--- src/rtl/vmem_arb_pkg.sv ---
// Shared state encoding, port IDs and watchdog limit for the frame-buffer burst arbiter.
// The watchdog limit is only used when VMEM_ARB_TIMEOUT_EN is defined.
package vmem_arb_pkg;

    typedef enum logic [1:0] {
        ST_IDLE = 2'd0,
        ST_CMD  = 2'd1,
        ST_XFER = 2'd2
    } state_t;

    localparam logic PORT_WR = 1'b0;
    localparam logic PORT_RD = 1'b1;

    localparam logic [15:0] TIMEOUT_LIMIT = 16'hFFFF;

endpackage

--- src/rtl/vmem_arb_pick.sv ---
// Combinational winner selection: starvation override, then single urgent port, then round robin.
module vmem_arb_pick
    import vmem_arb_pkg::*;
(
    input  logic i_wr_req,
    input  logic i_rd_req,
    input  logic i_wr_urgent,
    input  logic i_rd_urgent,
    input  logic i_wr_starved,
    input  logic i_rd_starved,
    input  logic i_rr_ptr,
    output logic o_winner
);

    // i_rr_ptr names the port that has preference on the next tie.
    always_comb begin
        o_winner = i_rr_ptr;
        if (i_wr_req && !i_rd_req) begin
            o_winner = PORT_WR;
        end else if (i_rd_req && !i_wr_req) begin
            o_winner = PORT_RD;
        end else if (i_rd_starved) begin
            o_winner = PORT_RD;
        end else if (i_wr_starved) begin
            o_winner = PORT_WR;
        end else if (i_wr_urgent && !i_rd_urgent) begin
            o_winner = PORT_WR;
        end else if (i_rd_urgent && !i_wr_urgent) begin
            o_winner = PORT_RD;
        end
    end

endmodule

--- src/rtl/vmem_burst_arbiter.sv ---
// Two-port (sensor write / scaler read) burst arbiter driving one memory command port.
// Define VMEM_ARB_TIMEOUT_EN to add the XFER watchdog and the sticky timeout_err flag.
//
// state   | meaning
// IDLE    | waiting for enable and a request; winner latched into cmd_* on exit
// CMD     | cmd_valid held until cmd_ready; grant pulse follows the handshake
// XFER    | counting mem_beat until beat cmd_len; done pulse follows the last beat
module vmem_burst_arbiter
    import vmem_arb_pkg::*;
#(
    parameter int ADDR_BITS    = 25,
    parameter int LEN_BITS     = 8,
    parameter int STARVE_LIMIT = 4
) (
    input  logic                 mem_clk,
    input  logic                 mem_rst_n,
    input  logic                 enable,
    input  logic                 wr_req,
    input  logic [ADDR_BITS-1:0] wr_addr,
    input  logic [LEN_BITS-1:0]  wr_len,
    input  logic                 wr_urgent,
    output logic                 wr_grant,
    output logic                 wr_done,
    input  logic                 rd_req,
    input  logic [ADDR_BITS-1:0] rd_addr,
    input  logic [LEN_BITS-1:0]  rd_len,
    input  logic                 rd_urgent,
    output logic                 rd_grant,
    output logic                 rd_done,
    output logic                 cmd_valid,
    input  logic                 cmd_ready,
    output logic                 cmd_wr,
    output logic [ADDR_BITS-1:0] cmd_addr,
    output logic [LEN_BITS-1:0]  cmd_len,
    input  logic                 mem_beat,
    output logic                 busy,
    output logic                 timeout_err
);

    localparam int SW = $clog2(STARVE_LIMIT + 1);
    localparam logic [SW-1:0] STARVE_MAX = SW'(STARVE_LIMIT);

    state_t              r_state;
    logic                r_win;
    logic                r_rr_ptr;
    logic [SW-1:0]       r_wr_starve;
    logic [SW-1:0]       r_rd_starve;
    logic [LEN_BITS-1:0] r_beat_cnt;

    logic w_winner;
    logic w_timeout;
    logic w_burst_end;

    vmem_arb_pick u_pick (
        .i_wr_req     (wr_req),
        .i_rd_req     (rd_req),
        .i_wr_urgent  (wr_urgent),
        .i_rd_urgent  (rd_urgent),
        .i_wr_starved (r_wr_starve == STARVE_MAX),
        .i_rd_starved (r_rd_starve == STARVE_MAX),
        .i_rr_ptr     (r_rr_ptr),
        .o_winner     (w_winner)
    );

`ifdef VMEM_ARB_TIMEOUT_EN
    logic [15:0] r_wdog;

    assign w_timeout = (r_state == ST_XFER) && !mem_beat && (r_wdog == TIMEOUT_LIMIT);

    always_ff @(posedge mem_clk or negedge mem_rst_n) begin
        if (!mem_rst_n) begin
            r_wdog      <= '0;
            timeout_err <= 1'b0;
        end else begin
            if (r_state != ST_XFER || mem_beat) begin
                r_wdog <= '0;
            end else if (r_wdog != TIMEOUT_LIMIT) begin
                r_wdog <= r_wdog + 16'd1;
            end
            if (w_timeout) begin
                timeout_err <= 1'b1;
            end
        end
    end
`else
    assign w_timeout   = 1'b0;
    assign timeout_err = 1'b0;
`endif

    assign w_burst_end = (mem_beat && (r_beat_cnt == cmd_len)) || w_timeout;

    always_ff @(posedge mem_clk or negedge mem_rst_n) begin
        if (!mem_rst_n) begin
            r_state     <= ST_IDLE;
            r_win       <= PORT_WR;
            r_rr_ptr    <= PORT_WR;
            r_wr_starve <= '0;
            r_rd_starve <= '0;
            r_beat_cnt  <= '0;
            wr_grant    <= 1'b0;
            rd_grant    <= 1'b0;
            wr_done     <= 1'b0;
            rd_done     <= 1'b0;
            cmd_valid   <= 1'b0;
            cmd_wr      <= 1'b0;
            cmd_addr    <= '0;
            cmd_len     <= '0;
            busy        <= 1'b0;
        end else begin
            wr_grant <= 1'b0;
            rd_grant <= 1'b0;
            wr_done  <= 1'b0;
            rd_done  <= 1'b0;
            case (r_state)
                ST_IDLE: begin
                    // A done pulse still showing keeps this IDLE cycle free of arbitration.
                    if (enable && (wr_req || rd_req) && !wr_done && !rd_done) begin
                        r_win     <= w_winner;
                        cmd_wr    <= (w_winner == PORT_WR);
                        cmd_addr  <= (w_winner == PORT_WR) ? wr_addr : rd_addr;
                        cmd_len   <= (w_winner == PORT_WR) ? wr_len : rd_len;
                        cmd_valid <= 1'b1;
                        busy      <= 1'b1;
                        r_state   <= ST_CMD;
                    end
                end
                ST_CMD: begin
                    if (cmd_ready) begin
                        cmd_valid  <= 1'b0;
                        wr_grant   <= (r_win == PORT_WR);
                        rd_grant   <= (r_win == PORT_RD);
                        r_beat_cnt <= '0;
                        r_rr_ptr   <= ~r_win;
                        r_state    <= ST_XFER;
                        if (r_win == PORT_WR) begin
                            r_wr_starve <= '0;
                            if (rd_req && r_rd_starve != STARVE_MAX) begin
                                r_rd_starve <= r_rd_starve + 1'b1;
                            end
                        end else begin
                            r_rd_starve <= '0;
                            if (wr_req && r_wr_starve != STARVE_MAX) begin
                                r_wr_starve <= r_wr_starve + 1'b1;
                            end
                        end
                    end
                end
                ST_XFER: begin
                    if (w_burst_end) begin
                        wr_done <= (r_win == PORT_WR);
                        rd_done <= (r_win == PORT_RD);
                        busy    <= 1'b0;
                        r_state <= ST_IDLE;
                    end else if (mem_beat) begin
                        r_beat_cnt <= r_beat_cnt + 1'b1;
                    end
                end
                default: begin
                    busy    <= 1'b0;
                    r_state <= ST_IDLE;
                end
            endcase
        end
    end

endmodule

--- config.mk ---
export PLATFORM = asap7
export DESIGN_NAME = vmem_burst_arbiter
export DESIGN_NICKNAME = d
export VERILOG_FILES = /design/src/rtl/vmem_arb_pkg.sv /design/src/rtl/vmem_arb_pick.sv /design/src/rtl/vmem_burst_arbiter.sv
export SDC_FILE = /design/constraint.sdc
export NUM_CORES = 1
export LEC_CHECK = 0
export BUFFER_PORTS_ARGS = -buffer_cell BUFx4_ASAP7_75t_R
export CAP_MARGIN = 20
export CELL_PAD_IN_SITES_DETAIL_PLACEMENT = 0
export CELL_PAD_IN_SITES_GLOBAL_PLACEMENT = 1
export CORE_AREA = 1 1 14.1 14.3
export CORNER = BC
export CTS_CLUSTER_SIZE = 12
export DETAILED_ROUTE_END_ITERATION = 10
export DIE_AREA = 0 0 15.1 15.3
export PLACE_DENSITY = 0.83
export SLEW_MARGIN = 5
export SYNTH_ARGS = -nofsm -noshare
export SYNTH_HDL_FRONTEND = slang
export SYNTH_SLANG_ARGS = --single-unit
--- constraint.sdc ---
# times in ps, capacitances in fF
create_clock -name mem_clk -period 210 [get_ports mem_clk]
set_input_delay 10.5 -clock mem_clk [delete_from_list [all_inputs] [get_ports mem_clk]]
set_output_delay 10.5 -clock mem_clk [all_outputs]
set_load 1 [all_outputs]
**After elaboration in Yosys (flattened, before gate mapping)**

Cells that the tools add are included.

- Bits in registers: 58
- Bits of input ports: 75
- Output and inout bits: 41

- Add/sub/neg operators: 3
- Equal/unequal tests: 13
- Muxes and demuxes: 33
- Bitwise gates (word level): 3
- Reduce and logical (&&, ||, !) cells: 29

Operators with widths:

| kind | count |
|---|---|
| 8-bit 2-to-1 mux | 4 |
| 25-bit 2-to-1 mux | 1 |
| 1-bit 2-to-1 mux | 17 |
| 8-bit case mux with 2 select lines | 1 |
| 3-bit AND reduction | 5 |
| 3-bit 2-to-1 mux | 4 |
| 1-bit logical AND | 10 |
| 2-bit != test (second input constant) | 5 |
| 8-bit by 1-bit adder with 8-bit output (second input constant) | 1 |
| 8-bit == test | 1 |
| 3-bit by 1-bit adder with 3-bit output (second input constant) | 2 |
| 3-bit == test (second input constant) | 2 |
| 1-bit logical NOT | 6 |
| 2-bit 2-to-1 mux | 3 |
| 3-bit != test (second input constant) | 2 |
| 2-bit case mux with 3 select lines | 1 |
| 2-bit nonzero test | 3 |
| 2-bit AND reduction | 2 |
| 4-bit AND reduction | 1 |
| 1-bit inverter | 3 |
| 1-bit case mux with 3 select lines | 1 |
| 2-bit by 1-bit == test with 1-bit output (second input constant) | 1 |
| 2-bit == test (second input constant) | 1 |
| 2-bit logical NOT | 1 |
| 3 further kinds | 3 |

**Depth between registers and ports, before layout**

Gate-level depths: netlist of the first run.

- Depth in word-level cells: 9
- Gate-level depth with buffers: 8

**Hierarchy**

Synthesis of the first run repeated with hierarchy kept, for this count alone.

- Cell total of the unflattened synthesis: 400
- Area total of the unflattened synthesis: 51.817 µm²

By module, submodules not included:

| module | times used | cells each | area each (µm²) |
|---|---|---|---|
| vmem_burst_arbiter | 1 | 393 | 51.234 |
| vmem_arb_pick | 1 | 7 | 0.583 |

**Worst setup path before layout of the first run**

Ideal clock, no wire load.

- Kind: reg-to-reg
- From: reg r_beat_cnt[6]
- To: reg r_beat_cnt[1]
- Arrival: 190.3 ps
- Data required time: 194.4 ps
- Slack: 4.1 ps
- Cell stages (with the launch flop): 7
- Buffers on the path: 1
- Cells stage by stage: DFFASRHQNx1 -> XOR2x2 -> OR3x1 -> OR5x1 -> BUFx6f -> OA211x2 -> OAI22x1

- Word-level cells in the longest chain between the ends: 4

Ends and longest elaborated chain:

| what | line | text |
|---|---|---|
| start, declared | vmem_burst_arbiter.sv:48 | `logic [LEN_BITS-1:0] r_beat_cnt;` |
| start signal, assigned | vmem_burst_arbiter.sv:155 | `r_beat_cnt <= r_beat_cnt + 1'b1;` |
| 8-bit == test | vmem_burst_arbiter.sv:90 | `assign w_burst_end = (mem_beat && (r_beat_cnt == cmd_len)) \|\| w_timeout;` |
| 1-bit logical AND | vmem_burst_arbiter.sv:90 |  |
| 2-bit != test (no line) | - |  |
| 4-bit AND reduction (no line) | - |  |

No other way between the ends.
A chain may end at the register's enable or synchronous reset.

**Worst setup path in the final report of the first run**

- From: reg r_beat_cnt[1]
- To: reg r_beat_cnt[4]

- Word-level cells in the longest chain between the ends: 4
- Elaborated cells between the ends (all ways): 8
- Those cells by class: add/sub: 1; eq/ne: 2; mux: 3; reduce/logical: 2

Ends and longest elaborated chain:

| what | line |
|---|---|
| 8-bit by 1-bit adder with 8-bit output / 8-bit == test (equally long branches) | vmem_burst_arbiter.sv:155, vmem_burst_arbiter.sv:90 |
| 8-bit 2-to-1 mux / 1-bit logical AND (equally long branches) | vmem_burst_arbiter.sv:154, vmem_burst_arbiter.sv:90 |
| 8-bit 2-to-1 mux / 2-bit != test (equally long branches) | - |
| 8-bit case mux with 2 select lines / 4-bit AND reduction (equally long branches) | - |

Several ways; a longest one is shown, not always the timed one. The select of a mux whose other input is x is not followed.

==> flow_summary.toml, run 1 <==
[grt]
overflow = 0
grt_pass1_vias = 4949
grt_pass1_wl_um = 2409
track_usage_pct = 8.091
grt_start_max_net_pins = 35

[floorplan]
initial_core_util_pct = 34.56
dieArea_um2 = 231.0
fp.dieW_um = 15.10
core_um2 = 169.4
die_h_um = 15.30
rows = 48
pin_count = 116

[setup_path]
critPathMaxFanout = 8
rrSetupSlack_ps = 6
cp-start-kind = "flip-flop"
crit_type = "flip-flop to flip-flop"
cp.arrival_ps = 244
worstPathRequired_ps = 250
endpoint_kind = "flip-flop"

[route]
via_count = 5028
wl_m2_um = 566
wire_per_inst_um = 2.024
routed_wl_um = 1518
dr.first_iter.drc_count = 112
viasPerCell = 6.704
m3_length_um = 725
route.detailed.drc = 0
dr_wl_m4_um = 178
drt_pre_antenna_iters = 4
antenna_left = 0

[synthesis]
async_flop_share_pct = 100.0
synth_area_leaders = "DFFASRHQNx1, AO21x1, AND3x1"
yosysSeqAreaShare_pct = 37.57
syn-cell-area_um2 = 58.52
syn_avg_cell_area_um2 = 0.1348
yosysWarnings = 1
synthCells = 434
yosys.area.top_type = "DFFASRHQNx1"
synth_cell_types = 41
synth_top_area_share_pct = 37.57
synth_seq_cells = 58
synth_top_flop_cell = "DFFASRHQNx1"

[clocking]
cts_buffers = 9
clk_pin_slew_ps = 16
cts_root_buf = "BUFx4"
cts_sinks = 58
cts.htree.levels = 3
clk_path_buf_depth = 2
cts_tree = "built"
worst_skew_pair.late_latency_ps = 46

[timing]
tns_ps = 0
rsz0062_at_grt = "yes"
setup_viol = 0
worst_slew_pin_slew_ps = 84.16
min_period_over_period_pct = 97.25
slew_viol_final = 0
finalCriticalPeriod_ps = 204.2
finalHoldViolCount = 0
fmaxAchievable_mhz = 4897
relSlewSlack_pct = 73.70
fin_skew_ps = 3.167

[power]
vdd_ir_drop_max_v = 0.006709
p_leak_nw = 42.26
total_power_mw = 2.530
power.density_nw_per_um2 = 31700

[run]
cap_violations = 0

[final_layout]
drive_gt1_share_pct = 45.11
most-common-layout-cells = "BUFx4, INVx1, AO21x1, DFFASRHQNx1, TIEHIx1"
syn_to_final_growth_pct = 36.37
diodes = 0
nNetsFinal = 724
final_common_cell = "BUFx4"

[place]
hpwl_um = 1108
io_buffer_count = 114
gp_congestion = 0.5606

[outcome]
outcome = "completed"

[worst_hold_path]
min_path_type = "primary input to flip-flop"
## kinds of logic after synthesis
logic type	after synthesis	synth area share, %
adders and majority gates	2	0.4484
buffers and inverters	102	10.86
other	2	0.1495
xor gates and xnor gates	5	1.395
and+or+nand+nor	131	20.60
DFF	58	37.57
AOI/OAI and AO/OA	134	28.97
## per-layer routing
metal | GRT usage, % | part of all wire, %
M2 | 18.01 | 37
M5 | 1.966 | 3.2
M6 | 0 | 0
M7 | 0 | 0
M4 | 2.890 | 12
M3 | 16.48 | 48
## registers in the layout, summed over array words and instances, names as in the netlist
name,cells
cmd_addr,25
cmd_len,8
r_beat_cnt,8
r_rd_starve,3
r_wr_starve,3
r_state,2
busy,1
cmd_valid,1
cmd_wr,1
r_rr_ptr,1
r_win,1
rd_done,1
rd_grant,1
wr_done,1
wr_grant,1
## synthesized netlist by cell type, types with 5 or more instances
| library cell | count |
|---|---|
| BUFx2 | 25 |
| AND2x2 | 23 |
| OA211x2 | 8 |
| NAND2x1 | 7 |
| BUFx6f | 10 |
| AO21x1 | 60 |
| DFFASRHQNx1 | 58 |
| AO211x2 | 16 |
| NOR2x1 | 6 |
| OA21x2 | 7 |
| AO33x2 | 18 |
| OR2x2 | 5 |
| AND4x1 | 19 |
| INVx1 | 63 |
| OAI22x1 | 7 |
| OR3x1 | 8 |
| AND3x1 | 56 |
## through the flow
step	worst slack, ps	cells	hold WS, ps	area, um2	utilization (%)
after global placement	9.154	692	36.00	74.85	44.20
after CTS	2.081	750	1.342	79.78	47.11
after global routing	-0.7458	750	0.9123	79.81	47.12
after floorplan	4.070	491	-6.404	61.02	-
final	5.777	750	2.404	79.81	47.12
after detailed placement	4.373	692	35.51	74.85	44.20
## final cells by class
class                   count  area [um2]
tie cells                  59       2.581
inverters                  64       2.814
multi-input cells         272       30.12
clock buffers              13       1.633
flip-flops and latches     58       21.99
repair buffers            185       17.64
clock inverters             3      0.2333
well taps                  96       2.799
fillers                   881       89.55
## critical path, stage by stage (launching register included)
cell	delay, ps
DFFASRHQNx1	48
XOR2x1	23
AO221x1	24
OR5x2	47
BUFx3	20
NAND2x2	20
OAI22x1	13
## where the power goes
group | total (mW) | switching (mW) | internal, mW
Clock | 0.359 | 0.158 | 0.201
Sequential | 0.714 | 0.0941 | 0.620
Combinational | 1.46 | 0.655 | 0.802
## worst paths after layout
check / from / to / cells past startpoint
min in group asynchronous: mem_rst_n / cmd_len[0] / 4
setup / recovery: r_beat_cnt[1] / r_beat_cnt[4] / 6
setup reg to reg: r_beat_cnt[1] / r_beat_cnt[4] / 6
max in group asynchronous: mem_rst_n / cmd_addr[7] / 5
hold reg to reg: r_wr_starve[1] / r_wr_starve[1] / 1
hold / removal: rd_addr[5] / cmd_addr[5] / 4
## what timing repair did
action / CTS / global route
hold endpoints to repair: 97 / 0
setup buffers: 0 / 0
endpoints found under the setup margin: 0 / 18
gates resized for setup: 0 / 2
hold buffers: 42 / 0
(Power assumes the default switching activity.)
==> run 2, diff against run 1 <==
BUFFER_PORTS_ARGS = -buffer_cell BUFx2_ASAP7_75t_R   (was -buffer_cell BUFx4_ASAP7_75t_R)
==> run 2 against run 1 <==
Effect of this change:
- clock skew down 0.44 ps
- register-to-register slack about the same
- global-route usage up 0.37 points
- sequential power about the same
- critical path depth unchanged
- total power down 0.52%
- setup slack better by 0.94 ps
- fmax up 0.46%
- critical endpoint unchanged
==> flow_summary.toml, run 2 (synthesized netlist as in run 1, its figures left out) <==
[worst_hold_path]
min_path_type = "primary input to flip-flop"
hold_start = "wr_addr[17]"
holdPathEnd = "cmd_addr[17]"
hold-path-cell-count = 4

[grt]
grt_pass1_wl_um = 2507
overflow = 0
grt_pass1_vias = 5218
track_usage_pct = 8.460
grt_start_max_net_pins = 38

[setup_path]
rr_endpoint = "r_beat_cnt[4]"
rrSetupSlack_ps = 7
cp-start-kind = "flip-flop"
worstPathRequired_ps = 250
r2r_start = "r_beat_cnt[1]"
cp_slowest_cell = "DFFASRHQNx1"
path_delay_family = "simple AND/OR/NAND/NOR gates"
endpoint_kind = "flip-flop"
crit_type = "flip-flop to flip-flop"
worstPathCellList = "XOR2x1, AO221x1, OR5x2, BUFx3, NAND2x2, OAI22x1"
cp.arrival_ps = 243
max_stage_delay_ps = 48
critPathMaxFanout = 8
rr_worst_depth = 6
crit_buf_inv = 1

[timing]
fin_skew_ps = 2.726
setup_viol = 0
finalCriticalPeriod_ps = 203.3
worst_slew_pin_slew_ps = 104.4
finalHoldViolCount = 0
slew_viol_final = 0
tns_ps = 0
relSlewSlack_pct = 67.38
rsz0062_at_grt = "no"
min_period_over_period_pct = 96.80
fmaxAchievable_mhz = 4919

[route]
viasPerCell = 6.737
wire_per_inst_um = 2.000
dr.first_iter.drc_count = 202
via_count = 5302
drt_pre_antenna_iters = 4
routed_wl_um = 1574
antenna_left = 0
route.detailed.drc = 0

[final_layout]
regArea_um2 = 21.99
largest-register = "cmd_addr"
most-common-layout-cells = "BUFx2, INVx1, AO21x1, DFFASRHQNx1, TIEHIx1"
nNetsFinal = 761
syn_to_final_growth_pct = 35.87
multi_input_area_um2 = 30.11
diodes = 0
final_common_cell = "BUFx2"
fillCellCount = 857
largest_register_ff_count = 25
drive_gt1_share_pct = 48.05
largest_registers = "cmd_addr: 25 flops, cmd_len: 8 flops, r_beat_cnt: 8 flops"

[power]
total_power_mw = 2.517
vdd_ir_drop_max_v = 0.007047
power.density_nw_per_um2 = 31650
p_leak_nw = 40.66

[clocking]
cts_root_buf = "BUFx4"
clk_path_buf_depth = 2
cts_buffers = 9
cts_sinks = 58
cts.htree.levels = 3
cts_tree = "built"
worst_skew_pair.late_latency_ps = 46
clk_pin_slew_ps = 16

[outcome]
outcome = "completed"

[floorplan]
rows = 48
core_um2 = 169.4
initial_core_util_pct = 34.56
dieArea_um2 = 231.0
pin_count = 116
fp.dieW_um = 15.10
die_h_um = 15.30

[place]
gp_congestion = 0.5639
io_buffer_count = 114
hpwl_um = 1115

[run]
cap_violations = 0
==> run 2: per-layer routing <==
layer | track usage (%) | wire length [um] | vias to the layer above
M6 | 0 | 0 | 0
M4 | 3.403 | 193 | 62
M7 | 0 | 0 | -
M2 | 18.26 | 572 | 2848
M1 | - | - | 1999
M3 | 17.48 | 758 | 393
M5 | 1.966 | 49 | 0
==> run 2: area by class of cell <==
cell class / instances / area share [%]
Multi-Input combinational cell: 272 / 37.86
Tie cell: 59 / 3.245
Sequential cell: 58 / 27.65
Clock buffer: 14 / 2.549
Tap cell: 96 / 3.520
Inverter: 64 / 3.557
Timing Repair Buffer: 222 / 21.43
Clock inverter: 2 / 0.1834
==> run 2: worst register-to-register path, delay by kind of cell (launching register included) <==
family / cells / stage delay [ps]
AND/OR/NAND/NOR: 2 / 68
AO/OA/AOI/OAI: 2 / 37
flip-flops: 1 / 48
buffers and inverters: 1 / 20
XOR/XNOR: 1 / 24
==> run 2: through the flow <==
| step | area, um2 | setup slack, ps | instances | utilization, % | hold slack (ps) |
|---|---|---|---|---|---|
| finish | 79.52 | 6.714 | 787 | 46.95 | 1.823 |
| global route | 79.52 | 0.4913 | 787 | 46.95 | 0.1183 |
| CTS | 79.26 | 3.337 | 784 | 46.80 | 0.4081 |
| detailed placement | 71.62 | 7.598 | 693 | 42.29 | 31.07 |
| global placement | 71.62 | 11.98 | 693 | 42.29 | 30.26 |
| floorplan | 61.02 | 4.070 | 491 | - | -6.404 |
==> run 2: how the worst max path moves through the flow <==
stage              startpoint       endpoint  slack [ps]  depth (start not counted)
2_1_floorplan   r_beat_cnt[6]  r_beat_cnt[1]           4                          6
3_3_place_gp    r_beat_cnt[1]  r_beat_cnt[4]          12                          6
3_5_place_dp    r_beat_cnt[1]  r_beat_cnt[1]           8                          5
4_1_cts        r_wr_starve[1]     cmd_len[4]           3                          7
5_1_grt            cmd_len[1]  r_beat_cnt[4]         0.5                          6
6_report        r_beat_cnt[1]  r_beat_cnt[4]           7                          6
==> run 2: power by group <==
part	internal [mW]	switching (mW)	total (mW)	leakage, nW
sequential	0.620	0.0928	0.713	6.48
clock	0.255	0.161	0.416	1.85
combinational	0.719	0.669	1.39	32.3
total	1.59	0.923	2.52	40.7
==> run 2: repair_timing <==
| item | CTS | global route |
|---|---|---|
| hold endpoints to repair | 68 | 2 |
| endpoints found under the setup margin | 0 | 9 |
| setup buffers | 0 | 1 |
| resized for setup | 0 | 2 |
| hold buffers | 75 | 2 |
==> run 3, diff against run 2 <==
ABC_AREA = 1   (was unset)
CORE_AREA = 1 1 13.2 13.4   (was 1 1 14.1 14.3)
DIE_AREA = 0 0 14.2 14.4   (was 0 0 15.1 15.3)
PLACE_DENSITY = 0.89   (was 0.83)
==> run 3 against run 2 <==
Effect of this change:
- area after synthesis shrank 5.1%
- non-clock buffer count grew 73
- combinational power up 7%
- flip-flop and latch count did not move
- clock skew about the same
- synthesized cell count down 6.2%
- sequential share of layout area down 1.6 points
- global-route usage about the same
- critical path depth increased by 3
- first-iteration DRC count is 70% lower
- die area fell by 11%
- fmax about the same
- critical path type unchanged
==> flow_summary.toml, run 3 <==
[synthesis]
yosysSeqAreaShare_pct = 39.58
async_flop_share_pct = 100.0
synth_seq_cells = 58
synth_top_area_share_pct = 39.58
synthTopCellsByCount = "INVx1, NAND2x1, DFFASRHQNx1"
yosys.area.top_type = "DFFASRHQNx1"
synth_area_leaders = "DFFASRHQNx1, NAND2x1, NAND3x1"
synth_top_flop_cell = "DFFASRHQNx1"
synth_cell_types = 32
syn_avg_cell_area_um2 = 0.1365
yosysWarnings = 1
synthCells = 407
syn-cell-area_um2 = 55.55
yosysMostFrequentCell = "INVx1"

[setup_path]
crit_buf_inv = 2
max_stage_delay_ps = 49
path_delay_family = "compound AO/OA/AOI/OAI gates"
rrSetupSlack_ps = 7
cp.arrival_ps = 236
r2r_start = "r_rd_starve[1]"
endpoint_kind = "flip-flop"
rr_worst_depth = 9
worstPathCellList = "NAND2x1, NOR2x1, AOI21x1, OAI21x1, AOI21x1, BUFx10, AOI21x1, NAND2x1, BUFx2"
cp-start-kind = "flip-flop"
rr_endpoint = "cmd_addr[14]"
crit_type = "flip-flop to flip-flop"
cp_slowest_cell = "DFFASRHQNx1"
worst-path-stages = 9
critPathLaunch = "r_rd_starve[1]"
crit_path_frequent_cell = "AOI21x1"
critPathMaxFanout = 35
critPathCapture = "cmd_addr[14]"
worstPathRequired_ps = 243

[route]
viasPerCell = 5.791
wire_per_inst_um = 1.705
route.detailed.drc = 0
dr_wl_m4_um = 135
drt_pre_antenna_iters = 4
routed_wl_um = 1444
antenna_left = 0
m3_length_um = 770
dr.first_iter.drc_count = 61
wl_m2_um = 456
via_count = 4905

[run]
cap_violations = 0

[floorplan]
initial_core_util_pct = 37.63
pin_count = 116
die_h_um = 14.40
dieArea_um2 = 204.5
core_um2 = 147.6
rows = 45
fp.dieW_um = 14.20

[timing]
worst_slack_ps = 6.520
fmaxAchievable_mhz = 4914
fin_skew_ps = 2.682
slew_viol_final = 0
min_period_over_period_pct = 96.90
worst_slew_pin_slew_ps = 78.90
finalCriticalPeriod_ps = 203.5
tns_ps = 0
finalHoldViolCount = 0
relSlewSlack_pct = 75.34
whs_ps = 1.046
setup_viol = 0

[power]
swShare_pct = 39.87
pwr-share-comb_pct = 56.6
power.density_nw_per_um2 = 31280
power.share.clock_pct = 16.8
p_leak_nw = 45.63
p_int_mw = 1.586
p_seq_share_pct = 26.6
vdd_ir_drop_max_v = 0.007003
switchingPower_mw = 1.051
total_power_mw = 2.637

[final_layout]
nNetsFinal = 827
instances_no_fill = 847
most-common-layout-cells = "BUFx2, INVx1, NAND2x1, DFFASRHQNx1, TIEHIx1"
diodes = 0
largest_register_ff_count = 25
drive_gt1_share_pct = 49.80
fillCellCount = 694
final_common_cell = "BUFx2"
syn_to_final_growth_pct = 51.78
largest_registers = "cmd_addr: 25 flops, cmd_len: 8 flops, r_beat_cnt: 8 flops"
largest-register = "cmd_addr"

[place]
gp_congestion = 0.5660
place_ws_ps = 13.34
io_buffer_count = 114
dp.cells = 668
hpwl_um = 940.7

[grt]
grt_pass1_wl_um = 2232
overflow = 0
grt_pass1_vias = 4872
track_usage_pct = 8.510
grt_start_max_net_pins = 36

[clocking]
cts_root_buf = "BUFx4"
clk_path_buf_depth = 2
cts_buffers = 9
cts_sinks = 58
clk_pin_slew_ps = 15
cts.htree.levels = 3
worst_skew_pair.late_latency_ps = 45
cts_tree = "built"

[worst_hold_path]
min_path_type = "primary input to flip-flop"

[outcome]
outcome = "completed"
-- run 3: timing repair --
action                                 in CTS  in global routing
hold buffers                              138                 17
setup endpoints to repair                   0                 26
setup buffers                               0                  6
endpoints found under the hold margin      70                 17
gates resized for setup                     0                 17
-- run 3: cell families after synthesis --
logic type,synth area share (%)
other cells,0.1575
fa+ha+maj,0.2362
compound gates,15.83
flops,39.58
simple gates,32.60
xor+xnor,2.625
buf+inv,8.976
-- run 3: routing by layer --
| layer | track usage [%] | share of wire, % | vias up |
|---|---|---|---|
| M1 | - | - | 1898 |
| M2 | 16.54 | 32 | 2605 |
| M3 | 18.34 | 53 | 325 |
| M4 | 2.889 | 9.3 | 77 |
| M5 | 3.564 | 5.6 | 0 |
| M6 | 0 | 0 | 0 |
| M7 | 0 | 0 | - |
-- run 3: how the worst min path moves through the flow --
| stage | from | endpoint | slack [ps] | cells after the start |
|---|---|---|---|---|
| floorplan | mem_rst_n | busy | -6 | 0 |
| global placement | wr_addr[10] | cmd_addr[10] | 24 | 3 |
| detailed placement | wr_addr[4] | cmd_addr[4] | 25 | 3 |
| CTS | rd_addr[24] | cmd_addr[24] | -7 | 4 |
| global route | wr_len[4] | cmd_len[4] | 0.2 | 5 |
| finish | wr_len[1] | cmd_len[1] | 1 | 5 |
-- run 3: stage by stage --
step	area, um2	utilization, %
floorplan	58.04	-
global placement	68.82	46.62
detailed placement	68.82	46.62
CTS	81.23	55.02
global route	84.32	57.12
finish	84.32	57.12
-- run 3: power by group through the flow --
stage / clock [mW] / sequential [mW] / combinational (mW)
floorplan: 0 / 0.702 / 0.993
global placement: 0 / 0.711 / 1.25
detailed placement: 0 / 0.713 / 1.26
CTS: 0.446 / 0.703 / 1.40
global route: 0.457 / 0.710 / 1.56
finish: 0.443 / 0.701 / 1.49
-- run 3: layout make-up --
class	instances	area, um2	share of cell area (%)
clock buffers	15	2.260	2.680
clock inverters	1	0.08748	0.1038
inverters	69	3.047	3.614
multi-input cells	260	29.35	34.81
flip-flops and latches	58	21.99	26.08
well taps	90	2.624	3.113
tie cells	59	2.581	3.061
repair buffers	295	22.38	26.54
-- run 3: worst min-delay path: stages --
cell and delay, ps:
BUFx2 11, BUFx2 12, BUFx2 13, AOI21x1 7, NAND2x1 6
